--- config.mk ---
export PLATFORM = ihp-sg13g2
export DESIGN_NAME = fp32_isqrt_operand_prep
export DESIGN_NICKNAME = d
export VERILOG_FILES = /design/src/rtl/fp32_isqrt_operand_prep.sv
export SDC_FILE = /design/constraint.sdc
export NUM_CORES = 1
export LEC_CHECK = 0
export ABC_CLOCK_PERIOD_IN_PS = 1500
export BUFFER_PORTS_ARGS = -buffer_cell sg13g2_buf_2
export CELL_PAD_IN_SITES_DETAIL_PLACEMENT = 1
export CELL_PAD_IN_SITES_GLOBAL_PLACEMENT = 1
export CORE_MARGIN = 20
export CORE_UTILIZATION = 40
export DETAILED_ROUTE_END_ITERATION = 6
export GPL_TIMING_DRIVEN = 0
export MAX_ROUTING_LAYER = Metal4
export PLACE_DENSITY = 0.85
export SYNTH_ARGS = -nofsm -noshare
export SYNTH_HDL_FRONTEND = slang
export SYNTH_SLANG_ARGS = --single-unit
--- constraint.sdc ---
create_clock -name CLK -period 1.5 [get_ports CLK]
set_clock_uncertainty 0.2 [all_clocks]
set_input_delay 0 -clock CLK [delete_from_list [all_inputs] [get_ports CLK]]
set_output_delay 0 -clock CLK [all_outputs]
set_load 0.005 [all_outputs]
--- src/rtl/fp32_isqrt_operand_prep.sv ---
// fp32_isqrt_operand_prep: unpack and classify an fp32 operand into mantissa, half-exponent and special result for the rsqrt core
// CLK, RST, CE: clock, synchronous active-high reset, clock enable
// in_valid, in_ready, in_data: operand handshake and IEEE-754 single operand
// out_valid, out_ready: result handshake; out_mant: 1.(WL-1) mantissa; out_hexp: signed -h
// out_odd: exponent is odd; out_special, out_spec_val: bypass result for special operands
module fp32_isqrt_operand_prep #(
  parameter int WL = 24,
  parameter int EW = 9,
  parameter bit SUBN_EN = 1'b1
) (
  input  logic          CLK,
  input  logic          RST,
  input  logic          CE,
  input  logic          in_valid,
  output logic          in_ready,
  input  logic [31:0]   in_data,
  output logic          out_valid,
  input  logic          out_ready,
  output logic [WL-1:0] out_mant,
  output logic [EW-1:0] out_hexp,
  output logic          out_odd,
  output logic          out_special,
  output logic [31:0]   out_spec_val
);
  typedef enum logic {IDLE, NORM} state_t;
  state_t state;
  logic [22:0] sr, frac;
  logic [23:0] shifted, m_sel;
  logic [7:0] ex;
  logic signed [9:0] e, e_in, e_sel, nh;
  logic sign, is_nan, is_zero, pos_sub, special, accept, consumed, load, spec_ld;
  logic [31:0] spec_val;
  logic [WL-1:0] one, m_ext;
  assign sign = in_data[31];
  assign ex = in_data[30:23];
  assign frac = in_data[22:0];
  assign is_nan = &ex & |frac;
  // with SUBN_EN=0 a subnormal is classified as a zero of the same sign
  assign is_zero = ~|ex & (~|frac | ~SUBN_EN);
  assign pos_sub = ~|ex & |frac & SUBN_EN & ~sign;
  assign special = is_nan | is_zero | sign | &ex;
  assign spec_val = is_nan ? {sign, 8'hFF, 1'b1, frac[21:0]} :
                    is_zero ? {sign, 8'hFF, 23'd0} :
                    sign ? 32'h7FC00000 : 32'h0;
  assign in_ready = CE & ~RST & (state == IDLE) & (~out_valid | out_ready);
  assign accept = in_valid & in_ready;
  assign consumed = out_valid & out_ready & CE;
  assign shifted = {sr, 1'b0};
  assign e_in = $signed({2'b00, ex}) - 10'sd127;
  // the same split/load path serves both the direct and the normalised operand
  assign e_sel = (state == NORM) ? e - 10'sd1 : e_in;
  assign m_sel = (state == NORM) ? shifted : {1'b1, frac};
  assign nh = -(e_sel >>> 1);
  assign load = (state == NORM) ? shifted[23] : accept & ~pos_sub;
  assign spec_ld = (state == IDLE) & special;
  assign one = {1'b1, {(WL-1){1'b0}}};
  assign m_ext = WL'(m_sel) << (WL - 24);
  always_ff @(posedge CLK)
    if (RST) begin
      state <= IDLE;
      out_valid <= 1'b0;
      out_mant <= '0;
      out_hexp <= '0;
      out_odd <= 1'b0;
      out_special <= 1'b0;
      out_spec_val <= '0;
      sr <= '0;
      e <= '0;
    end else if (CE) begin
      if (consumed) out_valid <= 1'b0;
      if (load) begin
        out_valid <= 1'b1;
        out_mant <= spec_ld ? one : m_ext;
        out_hexp <= spec_ld ? '0 : EW'(nh);
        out_odd <= ~spec_ld & e_sel[0];
        out_special <= spec_ld;
        out_spec_val <= spec_ld ? spec_val : '0;
      end
      if (state == NORM) begin
        sr <= shifted[22:0];
        e <= e_sel;
        if (shifted[23]) state <= IDLE;
      end else if (accept & pos_sub) begin
        sr <= frac;
        e <= -10'sd126;
        state <= NORM;
      end
    end
endmodule

### After elaboration in Yosys (flattened, before gate mapping)

Cells that the tools add are included.
W data, S select, Z words.

| word-level totals | value |
|---|---|
| flip-flop bits (word level) | 102 |
| memory bits (writable) | 0 |
| memories | 0 |
| memory bits (read-only) | 0 |
| output and inout port bits | 69 |
| latch bits | 0 |
| bits of input ports | 37 |
| word-level logic and storage cells | 64 |

| operators by class | value |
|---|---|
| reductions and logical operators | 10 |
| order comparisons | 0 |
| divide/modulo/power cells | 0 |
| mux-type cells | 18 |
| shifts and indexed selects | 0 |
| add/sub/neg operators | 3 |
| eq/ne operators | 0 |
| multipliers | 0 |
| bitwise logic cells | 24 |

Operators by type and width:

| operator | count |
|---|---|
| $mux W32 | 3 |
| $mux W24 | 2 |
| $mux W23 | 2 |
| $mux W31 | 1 |
| $mux W10 | 3 |
| $reduce_or A23 Y1 | 1 |
| $and A1 B1 Y1 | 14 |
| $sub A10 B2 Y10 const B | 1 |
| $mux W9 | 1 |
| $neg A9 Y9 | 1 |
| $sub A8 B7 Y9 const B | 1 |
| $reduce_and A8 Y1 | 1 |
| $reduce_or A8 Y1 | 1 |
| $mux W1 | 6 |
| $not A1 Y1 | 6 |
| $reduce_and A2 Y1 | 3 |
| $or A1 B1 Y1 | 4 |
| $reduce_bool A2 Y1 | 2 |
| $logic_not A1 Y1 | 2 |

### Depth between registers and ports, before layout

Gate-level depths: netlist of the first run.

| depth | value |
|---|---|
| depth after elaboration | 9 |
| depth in mapped cells | 12 |
| gate-level depth less buffers | 7 |

### Worst setup path before layout of the first run

OpenSTA, ideal clock, no wires.

| timing path | value |
|---|---|
| kind | register to register |
| start | register e[2] |
| end | register out_hexp[7] |
| library setup time | 0.124 ns |
| path buffers | 3 |
| clock period less this slack | 1.557 ns |
| arrival | 1.234 ns |
| path slack | -0.057 ns |
| data required time | 1.176 ns |
| stages on the path, launching flop included | 11 |
| cell sequence | dfrbpq_1 buf_8 or4_1 buf_4 o21ai_1 a221oi_1 or4_1 buf_4 xnor2_1 o21ai_1 nor2_1 |

| on the way | value |
|---|---|
| cells in the longest elaborated chain, start to end | 4 |

RTL lines:

| item | RTL line | RTL |
|---|---|---|
| start: declaration | 30 | `logic signed [9:0] e, e_in, e_sel, nh;` |
| start signal: assignment | 81 | `e <= e_sel;` |
| start signal: assignment | 85 | `e <= -10'sd126;` |
| $sub A10 B2 Y10 | 51 | `assign e_sel = (state == NORM) ? e - 10'sd1 : e_in;` |
| $mux W10 | 51 |  |
| $neg A9 Y9 | 53 | `assign nh = -(e_sel >>> 1);` |
| $mux W9 | 74 | `out_hexp <= spec_ld ? '0 : EW'(nh);` |
| end signal: assignment | 74 |  |
| end: declaration | 20 | `output logic [EW-1:0] out_hexp,` |

No other way between the ends.
A chain may end at the register's enable or synchronous reset.

### Worst setup path in the final report of the first run

| timing path | value |
|---|---|
| start | input port in_data[20] |
| end | register out_mant[22] |

| on the way | value |
|---|---|
| cells in the longest elaborated chain, start to end | 8 |
| elaborated cells between the ends (all ways) | 15 |
| classes of those cells | mux (2); bitwise (10); reduce/logical (3) |

RTL lines:

| item | RTL line | RTL |
|---|---|---|
| start: declaration | 16 | `input logic [31:0] in_data,` |
| $reduce_or A23 Y1 (*) | 37, 39, 40 |  |
| $logic_not A1 Y1 | 39 | `assign is_zero = ~\|ex & (~\|frac \| ~SUBN_EN);` |
| $and A1 B1 Y1 | 39 |  |
| $or A1 B1 Y1 (3 in a row) | 41 | `assign special = is_nan \| is_zero \| sign \| &ex;` |
| $and A1 B1 Y1 | 55 | `assign spec_ld = (state == IDLE) & special;` |
| $mux W24 | 73 | `out_mant <= spec_ld ? one : m_ext;` |
| end signal: assignment | 73 |  |
| end: declaration | 19 | `output logic [WL-1:0] out_mant,` |

Mark *: on every way between the ends. The rest lies on a longest branch, timed or not.

==> out/results.ini, run 1 <==
[sta]
period_minus_slack_ns = 1.81
hold_viol = 3
worst_pin_slew_ns = 0.305
setup-tns-final_ns = -17.85
final.setup.worst_slack_ns = -0.314
rsz0062_at_grt = true
max_slew_margin_pct = 87.8
finalCritPeriodShare_pct = 121
setup_viol = 92
whs_ns = -0.0353
fmax_mhz = 551
drv_fanout = 1
maxSlewViolCount = 0

[synth]
yosysSeqAreaShare_pct = 50.9
synth_seq_cells = 95
yosysUniqueCellTypes = 34
yosys.area.top_type_share_pct = 50.9
ys_top_cells_by_area = dfrbpq_1, nor2_1, a22oi_1
netlist_top_cells_count = nor2_1, dfrbpq_1, a22oi_1
synth_area_sq_um = 9140
yosysWarnings = 1
synth-main-ff-cell = dfrbpq_1
post-synth-top-area-cell = dfrbpq_1
yosysMostFrequentCell = nor2_1
postSynthCellCount = 545
post_synth.cell_area_avg_sq_um = 16.8

[routing]
ant_nets = 0
vias_per_cell = 6.65
drtIter0Drc = 491
wire_per_inst_microns = 40.1
post-route-drc-count = 0
num_vias = 5895
dr.pass1.iters = 5
wl_microns = 35600

[floorplan]
die_area_sq_um = 36500
die_h_microns = 191
coreArea_sq_um = 22200
n_tap_cell = 0
die_x_microns = 191
placementRows = 39
start_util_pct = 41.1
pin_count = 106

[hold_path]
hold_class = primary input to flop

[cells_and_area]
area_delta_synth_final_pct = 56.2
antenna_cells = 0
nets = 925
stdcell_count = 887
drive_above_1_share_pct = 30.4
design_area_sq_um = 14300

[cts]
cts.path.max_buffers = 2
cts.htree.levels = 4
path_clk_slew_ns = 0.03
numCtsBuffers = 17
postCtsHoldBufs = 45
cts.sinks = 95
clkLatencyLatePin_ns = 0.31
tritoncts = done
cts_root_buf = buf_8

[placed_design]
place_congestion = 0.681
io_buffer_count = 102
hpwl_microns = 19700
placed_cell_area_sq_um = 11000
dp_cells = 779

[power]
power_leakage_nw = 522
ir_drop_uv = 10600
finalPower_mw = 6.34
p_per_area_nw_per_um2 = 444

[worst_setup_path]
cp.required_ns = 1.46
end_kind = flop
critPathKind = primary input to flop
worstPathMaxFanout = 8
arrival_ns = 1.78
crit_path_start_kind = primary input

[global_routing]
grt_max_degree = 17
grt_util_all_layers_pct = 15.8
grt_pass1_vias = 5770
grt_pass1_wl_microns = 45700
antenna_found_initial = 0
grt_remaining_overflow = 0

[status]
failed_checks = hold timing, fanout limit, setup timing
status = finished with violations

[run]
maxCapViolations = 0

logic make-up (layout without fill, tap and decap cells):
| logic type | count (synthesis) | after routing | share of synthesized area, % |
|---|---|---|---|
| multiplexers | 23 | 23 | 4.57 |
| AND/OR/NAND/NOR | 233 | 233 | 21.7 |
| other | 1 | 95 | 0.0794 |
| AO/OA/AOI/OAI | 111 | 111 | 12.4 |
| flip-flops | 95 | 95 | 50.9 |
| buffers and inverters | 68 | 316 | 8.00 |
| XOR/XNOR | 14 | 14 | 2.22 |
power by group:
part / internal, mW / total [mW] / switching (mW)
clock network: 1.60 / 2.45 / 0.852
registers: 3.45 / 3.46 / 0.00628
logic: 0.197 / 0.431 / 0.234
total: 5.25 / 6.34 / 1.09
per-stage QoR:
step,worst slack [ns],utilization [%]
floorplan,-0.0488,-
global placement,-0.329,48.5
detailed placement,-0.847,49.7
CTS,-0.145,61.0
global route,-0.355,64.2
finish,-0.314,64.2
routing by layer:
metal / GRT usage [%] / vias up / share of wire (%) / routed length, microns
Metal4: 0.407 / 0 / 8.7 / 3100
Metal2: 31.4 / 2950 / 53 / 18900
Metal5: - / - / 0 / 0
Metal1: - / 2566 / - / -
Metal3: 15.6 / 379 / 38 / 13600
worst max-delay path: stages:
cell and delay [ns]:
buf_2 0.07, nor4_1 0.25, nand4_1 0.32, or2_1 0.24, a21o_2 0.20, buf_8 0.11
a21oi_2 0.16, buf_8 0.14, buf_16 0.07, a22oi_1 0.08, nor2_1 0.12
timing repair:
item                                   4_1_cts  5_1_grt
gates cloned                                 0        0
endpoints found under the hold margin       82        1
setup buffers                               48       13
setup endpoints to repair                   94       95
pin swaps                                   66       44
resized for setup                          126       86
cell type report:
class                           instances  area (sq um)
Inverter                               12          78.0
Sequential cell                        95          4660
Buffer                                 47           704
Clock buffer                           17           749
Tie cell                               95           689
Clock inverter                          1          5.44
Fill cell                            1426          7950
Timing Repair Buffer                  239          3300
Multi-Input combinational cell        381          4080
path summary, 6_finish.rpt:
check | start | end | slack [ns] | depth (start not counted)
hold / removal | CE | out_spec_val[30] | -0.04 | 5
hold reg to reg | out_mant[23] | out_mant[23] | 0.10 | 2
setup reg to reg | out_valid | e[5] | -0.29 | 11
setup / recovery | in_data[20] | out_mant[22] | -0.31 | 11
state kept, by name, summed over array words and instances, names as in the netlist:
name,cells
out_odd,1
out_valid,1
out_special,1
sr,23
out_mant,24
e,10
state,1
out_spec_val,25
out_hexp,9
cells in the final DEF, fill, tap and decap left out, types with 7 or more instances in the layout:
cell / n
a21oi_2: 8
nor4_1: 7
dfrbpq_1: 89
mux2_1: 23
buf_16: 38
inv_1: 12
o21ai_1: 25
nor3_1: 13
buf_2: 117
buf_4: 8
a22oi_1: 57
a21oi_1: 16
buf_1: 69
xnor2_1: 11
nor3_2: 20
nor2_1: 77
nor2_2: 34
nand2b_1: 7
nand3_1: 11
nand2_1: 21
tiehi: 95
dlygate4sd3_1: 44
buf_8: 27
(Power assumes the default switching activity.)
==> inputs of run 2 (changes only) <==
--- a/config.mk
+++ b/config.mk
@@ -7,6 +7,7 @@
 export LEC_CHECK = 0
 export ABC_CLOCK_PERIOD_IN_PS = 1500
 export BUFFER_PORTS_ARGS = -buffer_cell sg13g2_buf_2
+export CAP_MARGIN = 25
 export CELL_PAD_IN_SITES_DETAIL_PLACEMENT = 1
 export CELL_PAD_IN_SITES_GLOBAL_PLACEMENT = 1
 export CORE_MARGIN = 20
@@ -15,6 +16,7 @@
 export GPL_TIMING_DRIVEN = 0
 export MAX_ROUTING_LAYER = Metal4
 export PLACE_DENSITY = 0.85
+export SETUP_SLACK_MARGIN = 0.02
 export SYNTH_ARGS = -nofsm -noshare
 export SYNTH_HDL_FRONTEND = slang
 export SYNTH_SLANG_ARGS = --single-unit
==> out/results.ini, run 2 (synthesis results as in run 1) <==
[floorplan]
placementRows = 39  ; unchanged
pin_count = 106  ; unchanged
die_x_microns = 191  ; unchanged
coreArea_sq_um = 22200  ; unchanged
n_tap_cell = 0  ; unchanged
die_area_sq_um = 36500  ; unchanged
die_h_microns = 191  ; unchanged
start_util_pct = 41.1  ; unchanged

[placed_design]
placed_cell_area_sq_um = 11000  ; unchanged
place_congestion = 0.668  ; -2.0%
hpwl_microns = 20000  ; +1.6%
io_buffer_count = 102  ; unchanged

[status]
status = finished with violations
failed_checks = hold timing, fanout limit, setup timing

[worst_setup_path]
worstPathMaxFanout = 8  ; unchanged
worstReg2RegStart = state
ff2ff_setup_slack_ns = -0.31  ; -0.02 ns
crit_path_top_delay_cell = dfrbpq_2
cp.required_ns = 1.46  ; about the same
crit_chain = nor2_2, and4_1, buf_8, o21ai_1, a21o_2, buf_8, a21oi_2, buf_2, buf_8, buf_16, a22oi_1, nor2_1
reg2regPathDepth = 12  ; +1
end_kind = flop
cp_common_cell = buf_8
critPathKind = flop to flop
timing.rr.end = out_mant[22]
arrival_ns = 1.77  ; about the same
cpPeakStageDelay_ns = 0.19  ; -0.13 ns
crit_path_start_kind = flop

[sta]
whs_ns = -0.127  ; -0.0919 ns
setup-tns-final_ns = -12.06  ; +5.79 ns
drv_fanout = 1  ; unchanged
rsz0062_at_grt = true
finalCritPeriodShare_pct = 121  ; -0.17 points
hold_viol = 1  ; -2
setup_viol = 92  ; unchanged
maxSlewViolCount = 0  ; unchanged
worst_pin_slew_ns = 0.338  ; +0.0327 ns
period_minus_slack_ns = 1.81  ; -0.00250 ns
max_slew_margin_pct = 86.5  ; -1.3 points
fmax_mhz = 552  ; +0.14%
final.setup.worst_slack_ns = -0.312  ; +0.00250 ns

[routing]
vias_per_cell = 6.48  ; -2.4%
wl_metal3_microns = 13000  ; -3.9%
drtIter0Drc = 440  ; -10%
wl_metal2_microns = 18000  ; -5.0%
dr.pass1.iters = 4  ; -1
post-route-drc-count = 0  ; unchanged
ant_nets = 0  ; unchanged
wl_microns = 33800  ; -5.0%
metal4_wirelength_microns = 2810  ; -9.3%
wire_per_inst_microns = 38.5  ; -4.1%
num_vias = 5699  ; -3.3%

[global_routing]
grt_util_all_layers_pct = 15.8  ; -0.019 points
grt_max_degree = 17  ; unchanged
grt_pass1_vias = 5718  ; -0.90%
grt_remaining_overflow = 0  ; unchanged
grt_pass1_wl_microns = 45700  ; about the same
antenna_found_initial = 0  ; unchanged

[cts]
cts.htree.levels = 4  ; unchanged
numCtsBuffers = 17  ; unchanged
clkLatencyLatePin_ns = 0.31  ; about the same
cts.path.max_buffers = 2  ; unchanged
cts.sinks = 95  ; unchanged
cts_root_buf = buf_8
path_clk_slew_ns = 0.03  ; about the same
tritoncts = done

[hold_path]
hold_class = primary input to flop
holdPathEnd = out_hexp[8]
hold_depth = 5  ; unchanged
hold_path.startpoint = RST

[power]
finalPower_mw = 6.32  ; -0.31%
p_per_area_nw_per_um2 = 452  ; +1.8%
ir_drop_uv = 8290  ; -22%
power_leakage_nw = 536  ; +2.6%

[cells_and_area]
finish.utilization_pct = 62.9  ; -1.3 points
largest_register_ff_count = 25  ; unchanged
design_area_sq_um = 14000  ; -2.1%
seq_area_sq_um = 4660  ; -0.16%
area_delta_synth_final_pct = 52.9
nFillCells = 1426  ; unchanged
multi_input_area_sq_um = 4040  ; -0.98%
nets = 917  ; -0.86%
regMostFlops = out_spec_val
top_regs = out_spec_val x25, out_mant x24, sr x23
drive_above_1_share_pct = 30.1  ; -0.29 points
antenna_cells = 0  ; unchanged
final_cell_mix = buf_2, tiehi, dfrbpq_1
layout_commonest_cell = buf_2

[run]
maxCapViolations = 0  ; unchanged

## run 2: how the worst max path moves through the flow
stage / startpoint / end / slack, ns / cells after the start
2_1_floorplan: e[2] / out_hexp[7] / -0.05 / 10
3_3_place_gp: in_data[21] / out_hexp[0] / -0.34 / 10
3_5_place_dp: in_data[21] / out_hexp[2] / -0.83 / 12
4_1_cts: state / out_hexp[0] / -0.16 / 11
5_1_grt: state / out_mant[22] / -0.42 / 12
6_report: state / out_mant[22] / -0.31 / 12
## run 2: stage by stage
stage	cells	setup WS (ns)
after floorplan	639	-0.0488
after global placement	741	-0.342
after detailed placement	779	-0.826
after CTS	872	-0.157
after global routing	879	-0.425
final	879	-0.312
## run 2: cell type report
class / count / share of cell area, %
Buffer: 50 / 5.00
Clock buffer: 17 / 5.36
Clock inverter: 1 / 0.0390
Inverter: 12 / 0.558
Multi-Input combinational cell: 381 / 28.9
Sequential cell: 95 / 33.3
Tie cell: 95 / 4.93
Timing Repair Buffer: 228 / 21.9
## run 2: per-layer routing
metal | up-vias | global-route usage (%) | part of all wire, %
Metal5 | - | - | 0
Metal4 | 0 | 0.789 | 8.3
Metal2 | 2818 | 30.7 | 53
Metal1 | 2552 | - | -
Metal3 | 329 | 15.8 | 39
## run 2: what timing repair did
item,CTS,global route
setup endpoints to repair,94,94
pin swaps,48,22
hold endpoints to repair,82,2
resized for setup,141,50
setup buffers,37,12
hold buffers,43,1
## run 2: report_power, final
part	total [mW]	switching [mW]	internal, mW
registers	3.45	0.00623	3.45
logic	0.419	0.229	0.189
clock network	2.45	0.844	1.60
total	6.32	1.08	5.24
## run 2: critical path: cells and delay by family, from the launching register on
family                 cells  cell delay [ns]
DFF                        1             0.19
buffers and inverters      5             0.45
and+or+nand+nor            3             0.36
AOI/OAI and AO/OA          4             0.45
==> inputs of run 3 (changes only) <==
--- a/config.mk
+++ b/config.mk
@@ -6,7 +6,7 @@
 export NUM_CORES = 1
 export LEC_CHECK = 0
 export ABC_CLOCK_PERIOD_IN_PS = 1500
-export BUFFER_PORTS_ARGS = -buffer_cell sg13g2_buf_2
+export BUFFER_PORTS_ARGS = -buffer_cell sg13g2_buf_1
 export CAP_MARGIN = 25
 export CELL_PAD_IN_SITES_DETAIL_PLACEMENT = 1
 export CELL_PAD_IN_SITES_GLOBAL_PLACEMENT = 1
==> out/results.ini, run 3 (synthesis results as in run 1) <==
[status]
status = finished with violations
failed_checks = fanout limit, setup timing

[power]
power_leakage_nw = 533  ; -0.58%
finalPower_mw = 6.28  ; -0.63%
switching_power_mw = 1.06  ; -1.8%
swShare_pct = 16.9  ; -0.19 points
p_int_mw = 5.22  ; -0.40%
combPwrFrac_pct = 6.4  ; -0.2 points
ir_drop_uv = 9570  ; +15%
p_per_area_nw_per_um2 = 452  ; about the same
p_clk_share_pct = 38.6  ; about the same
seqPwrFrac_pct = 55.0  ; +0.3 points

[worst_setup_path]
startpoint = in_data[20]
end_kind = flop
timing.rr.end = out_hexp[0]
crit_path_top_delay_cell = nor4_1
worstReg2RegStart = state
ff2ff_setup_slack_ns = -0.28  ; +0.03 ns
worstPathMaxFanout = 8  ; unchanged
cpPeakStageDelay_ns = 0.32  ; +0.13 ns
arrival_ns = 1.76  ; about the same
crit_path_start_kind = primary input
critPathKind = primary input to flop
cp.required_ns = 1.47  ; about the same
crit_chain = buf_1, nor4_1, nand4_1, buf_4, or2_1, a21o_2, buf_8, a21oi_2, buf_8, buf_16, a22oi_1, nor2_1
reg2regPathDepth = 11  ; -1
cp_common_cell = buf_8

[global_routing]
grt_pass1_vias = 5748  ; +0.52%
grt_max_degree = 17  ; unchanged
grt_pass1_wl_microns = 45800  ; +0.24%
metal3_usage_pct = 15.5  ; -0.30 points
grt_remaining_overflow = 0  ; unchanged
grt_use_metal4_pct = 1.77  ; +0.99 points
top_usage_layer = Metal2
use_metal2_pct = 30.5  ; -0.16 points
antenna_found_initial = 0  ; unchanged
grt_util_all_layers_pct = 15.9  ; +0.13 points

[floorplan]
coreArea_sq_um = 22200  ; unchanged
pin_count = 106  ; unchanged
placementRows = 39  ; unchanged
die_h_microns = 191  ; unchanged
die_x_microns = 191  ; unchanged
start_util_pct = 41.1  ; unchanged
die_area_sq_um = 36500  ; unchanged
n_tap_cell = 0  ; unchanged

[cells_and_area]
finish.utilization_pct = 62.5  ; -0.38 points
multi_input_area_sq_um = 4130  ; +2.2%
nets = 919  ; +0.22%
seq_area_sq_um = 4660  ; about the same
area_delta_synth_final_pct = 52.0
top_regs = out_spec_val x25, out_mant x24, sr x23
largest_register_ff_count = 25  ; unchanged
stdcell_count = 881  ; +0.23%
regMostFlops = out_spec_val
nFillCells = 1434  ; +0.56%
antenna_cells = 0  ; unchanged
layout_commonest_cell = buf_1
drive_above_1_share_pct = 19.8  ; -10 points
final_cell_mix = buf_1, tiehi, dfrbpq_1

[hold_path]
holdPathEnd = out_hexp[8]
hold_path.startpoint = in_data[30]
hold_class = primary input to flop
hold_depth = 6  ; +1

[cts]
path_clk_slew_ns = 0.03  ; about the same
tritoncts = done
numCtsBuffers = 17  ; unchanged
cts_root_buf = buf_8
cts.htree.levels = 4  ; unchanged
clkLatencyLatePin_ns = 0.31  ; about the same
cts.sinks = 95  ; unchanged
cts.path.max_buffers = 2  ; unchanged

[placed_design]
preCtsSetupSlack_ns = -0.889  ; -0.0630 ns
place_congestion = 0.669  ; +0.10%
io_buffer_count = 102  ; unchanged
dp_cells = 779  ; unchanged
hpwl_microns = 19900  ; -0.48%

[sta]
drv_fanout = 1  ; unchanged
worst_pin_slew_ns = 0.344  ; +0.00652 ns
maxSlewViolCount = 0  ; unchanged
fmax_mhz = 558  ; +1.2%
finalCritPeriodShare_pct = 119  ; -1.4 points
rsz0062_at_grt = true
setup_viol = 93  ; +1.1%
setup-tns-final_ns = -16.25  ; -4.19 ns
final.setup.worst_slack_ns = -0.291  ; +0.0209 ns
period_minus_slack_ns = 1.79  ; -0.0209 ns
max_slew_margin_pct = 86.3  ; -0.26 points
hold_viol = 0  ; -1

[routing]
num_vias = 5797  ; +1.7%
dr.pass1.iters = 4  ; unchanged
drtIter0Drc = 483  ; +9.8%
vias_per_cell = 6.58  ; +1.5%
wire_per_inst_microns = 38.4  ; -0.14%
post-route-drc-count = 0  ; unchanged
ant_nets = 0  ; unchanged
wl_microns = 33800  ; about the same

[run]
maxCapViolations = 0  ; unchanged

## run 3: cell types whose count changed in the layout (fill, tap and decap cells not counted), moves of 6 or more
cell / delta
nor3_1: -7
buf_2: -106
buf_1: +116
dlygate4sd3_1: -6
nor3_2: +7
## run 3: through the flow
stage	hold WS (ns)	cell area, sq um
floorplan	-0.0907	9840
global placement	0.0181	10600
detailed placement	0.0252	10900
CTS	-0.162	13500
global route	0.0532	13900
finish	0.0380	13900
## run 3: timing repair
| item | CTS | global route |
|---|---|---|
| hold buffers | 37 | 1 |
| hold endpoints to repair | 82 | 1 |
| setup buffers | 35 | 18 |
| gates resized for setup | 147 | 49 |
| endpoints found under the setup margin | 94 | 94 |
| pin swaps | 47 | 38 |
## run 3: worst max-delay path by stage
| stage | endpoint | slack (ns) | cells after the start |
|---|---|---|---|
| final | out_hexp[0] | -0.29 | 12 |
| after global routing | out_hexp[0] | -0.38 | 12 |
| after CTS | out_hexp[0] | -0.18 | 11 |
| after detailed placement | out_hexp[1] | -0.89 | 12 |
| after global placement | out_hexp[0] | -0.37 | 10 |
| after floorplan | out_hexp[7] | -0.05 | 10 |
## run 3: power by group through the flow
| stage | Clock (mW) | Sequential, mW | Combinational (mW) |
|---|---|---|---|
| after floorplan | 0 | 3.49 | 0.143 |
| after global placement | 0 | 3.49 | 0.239 |
| after detailed placement | 0 | 3.49 | 0.257 |
| after CTS | 2.40 | 3.45 | 0.354 |
| after global routing | 2.55 | 3.45 | 0.426 |
| final | 2.43 | 3.45 | 0.399 |
## run 3: final cells by class
type | instances | share of cell area [%]
inverters | 12 | 0.509
flip-flops and latches | 95 | 33.5
clock inverters | 1 | 0.0392
multi-input cells | 381 | 29.7
plain buffers | 54 | 5.87
tie cells | 95 | 4.96
clock buffers | 17 | 5.40
repair buffers | 226 | 20.0
## run 3: layer usage
layer	up-vias	wire length [microns]	share of wire (%)
Metal1	2556	-	-
Metal2	2876	18100	54
Metal3	365	12600	37
Metal4	0	3060	9.0
Metal5	-	0	0
## run 3: worst max-delay path, delay by kind of cell
kind,cells,cell delay (ns)
simple gates,4,0.79
buf+inv,5,0.52
compound gates,3,0.44
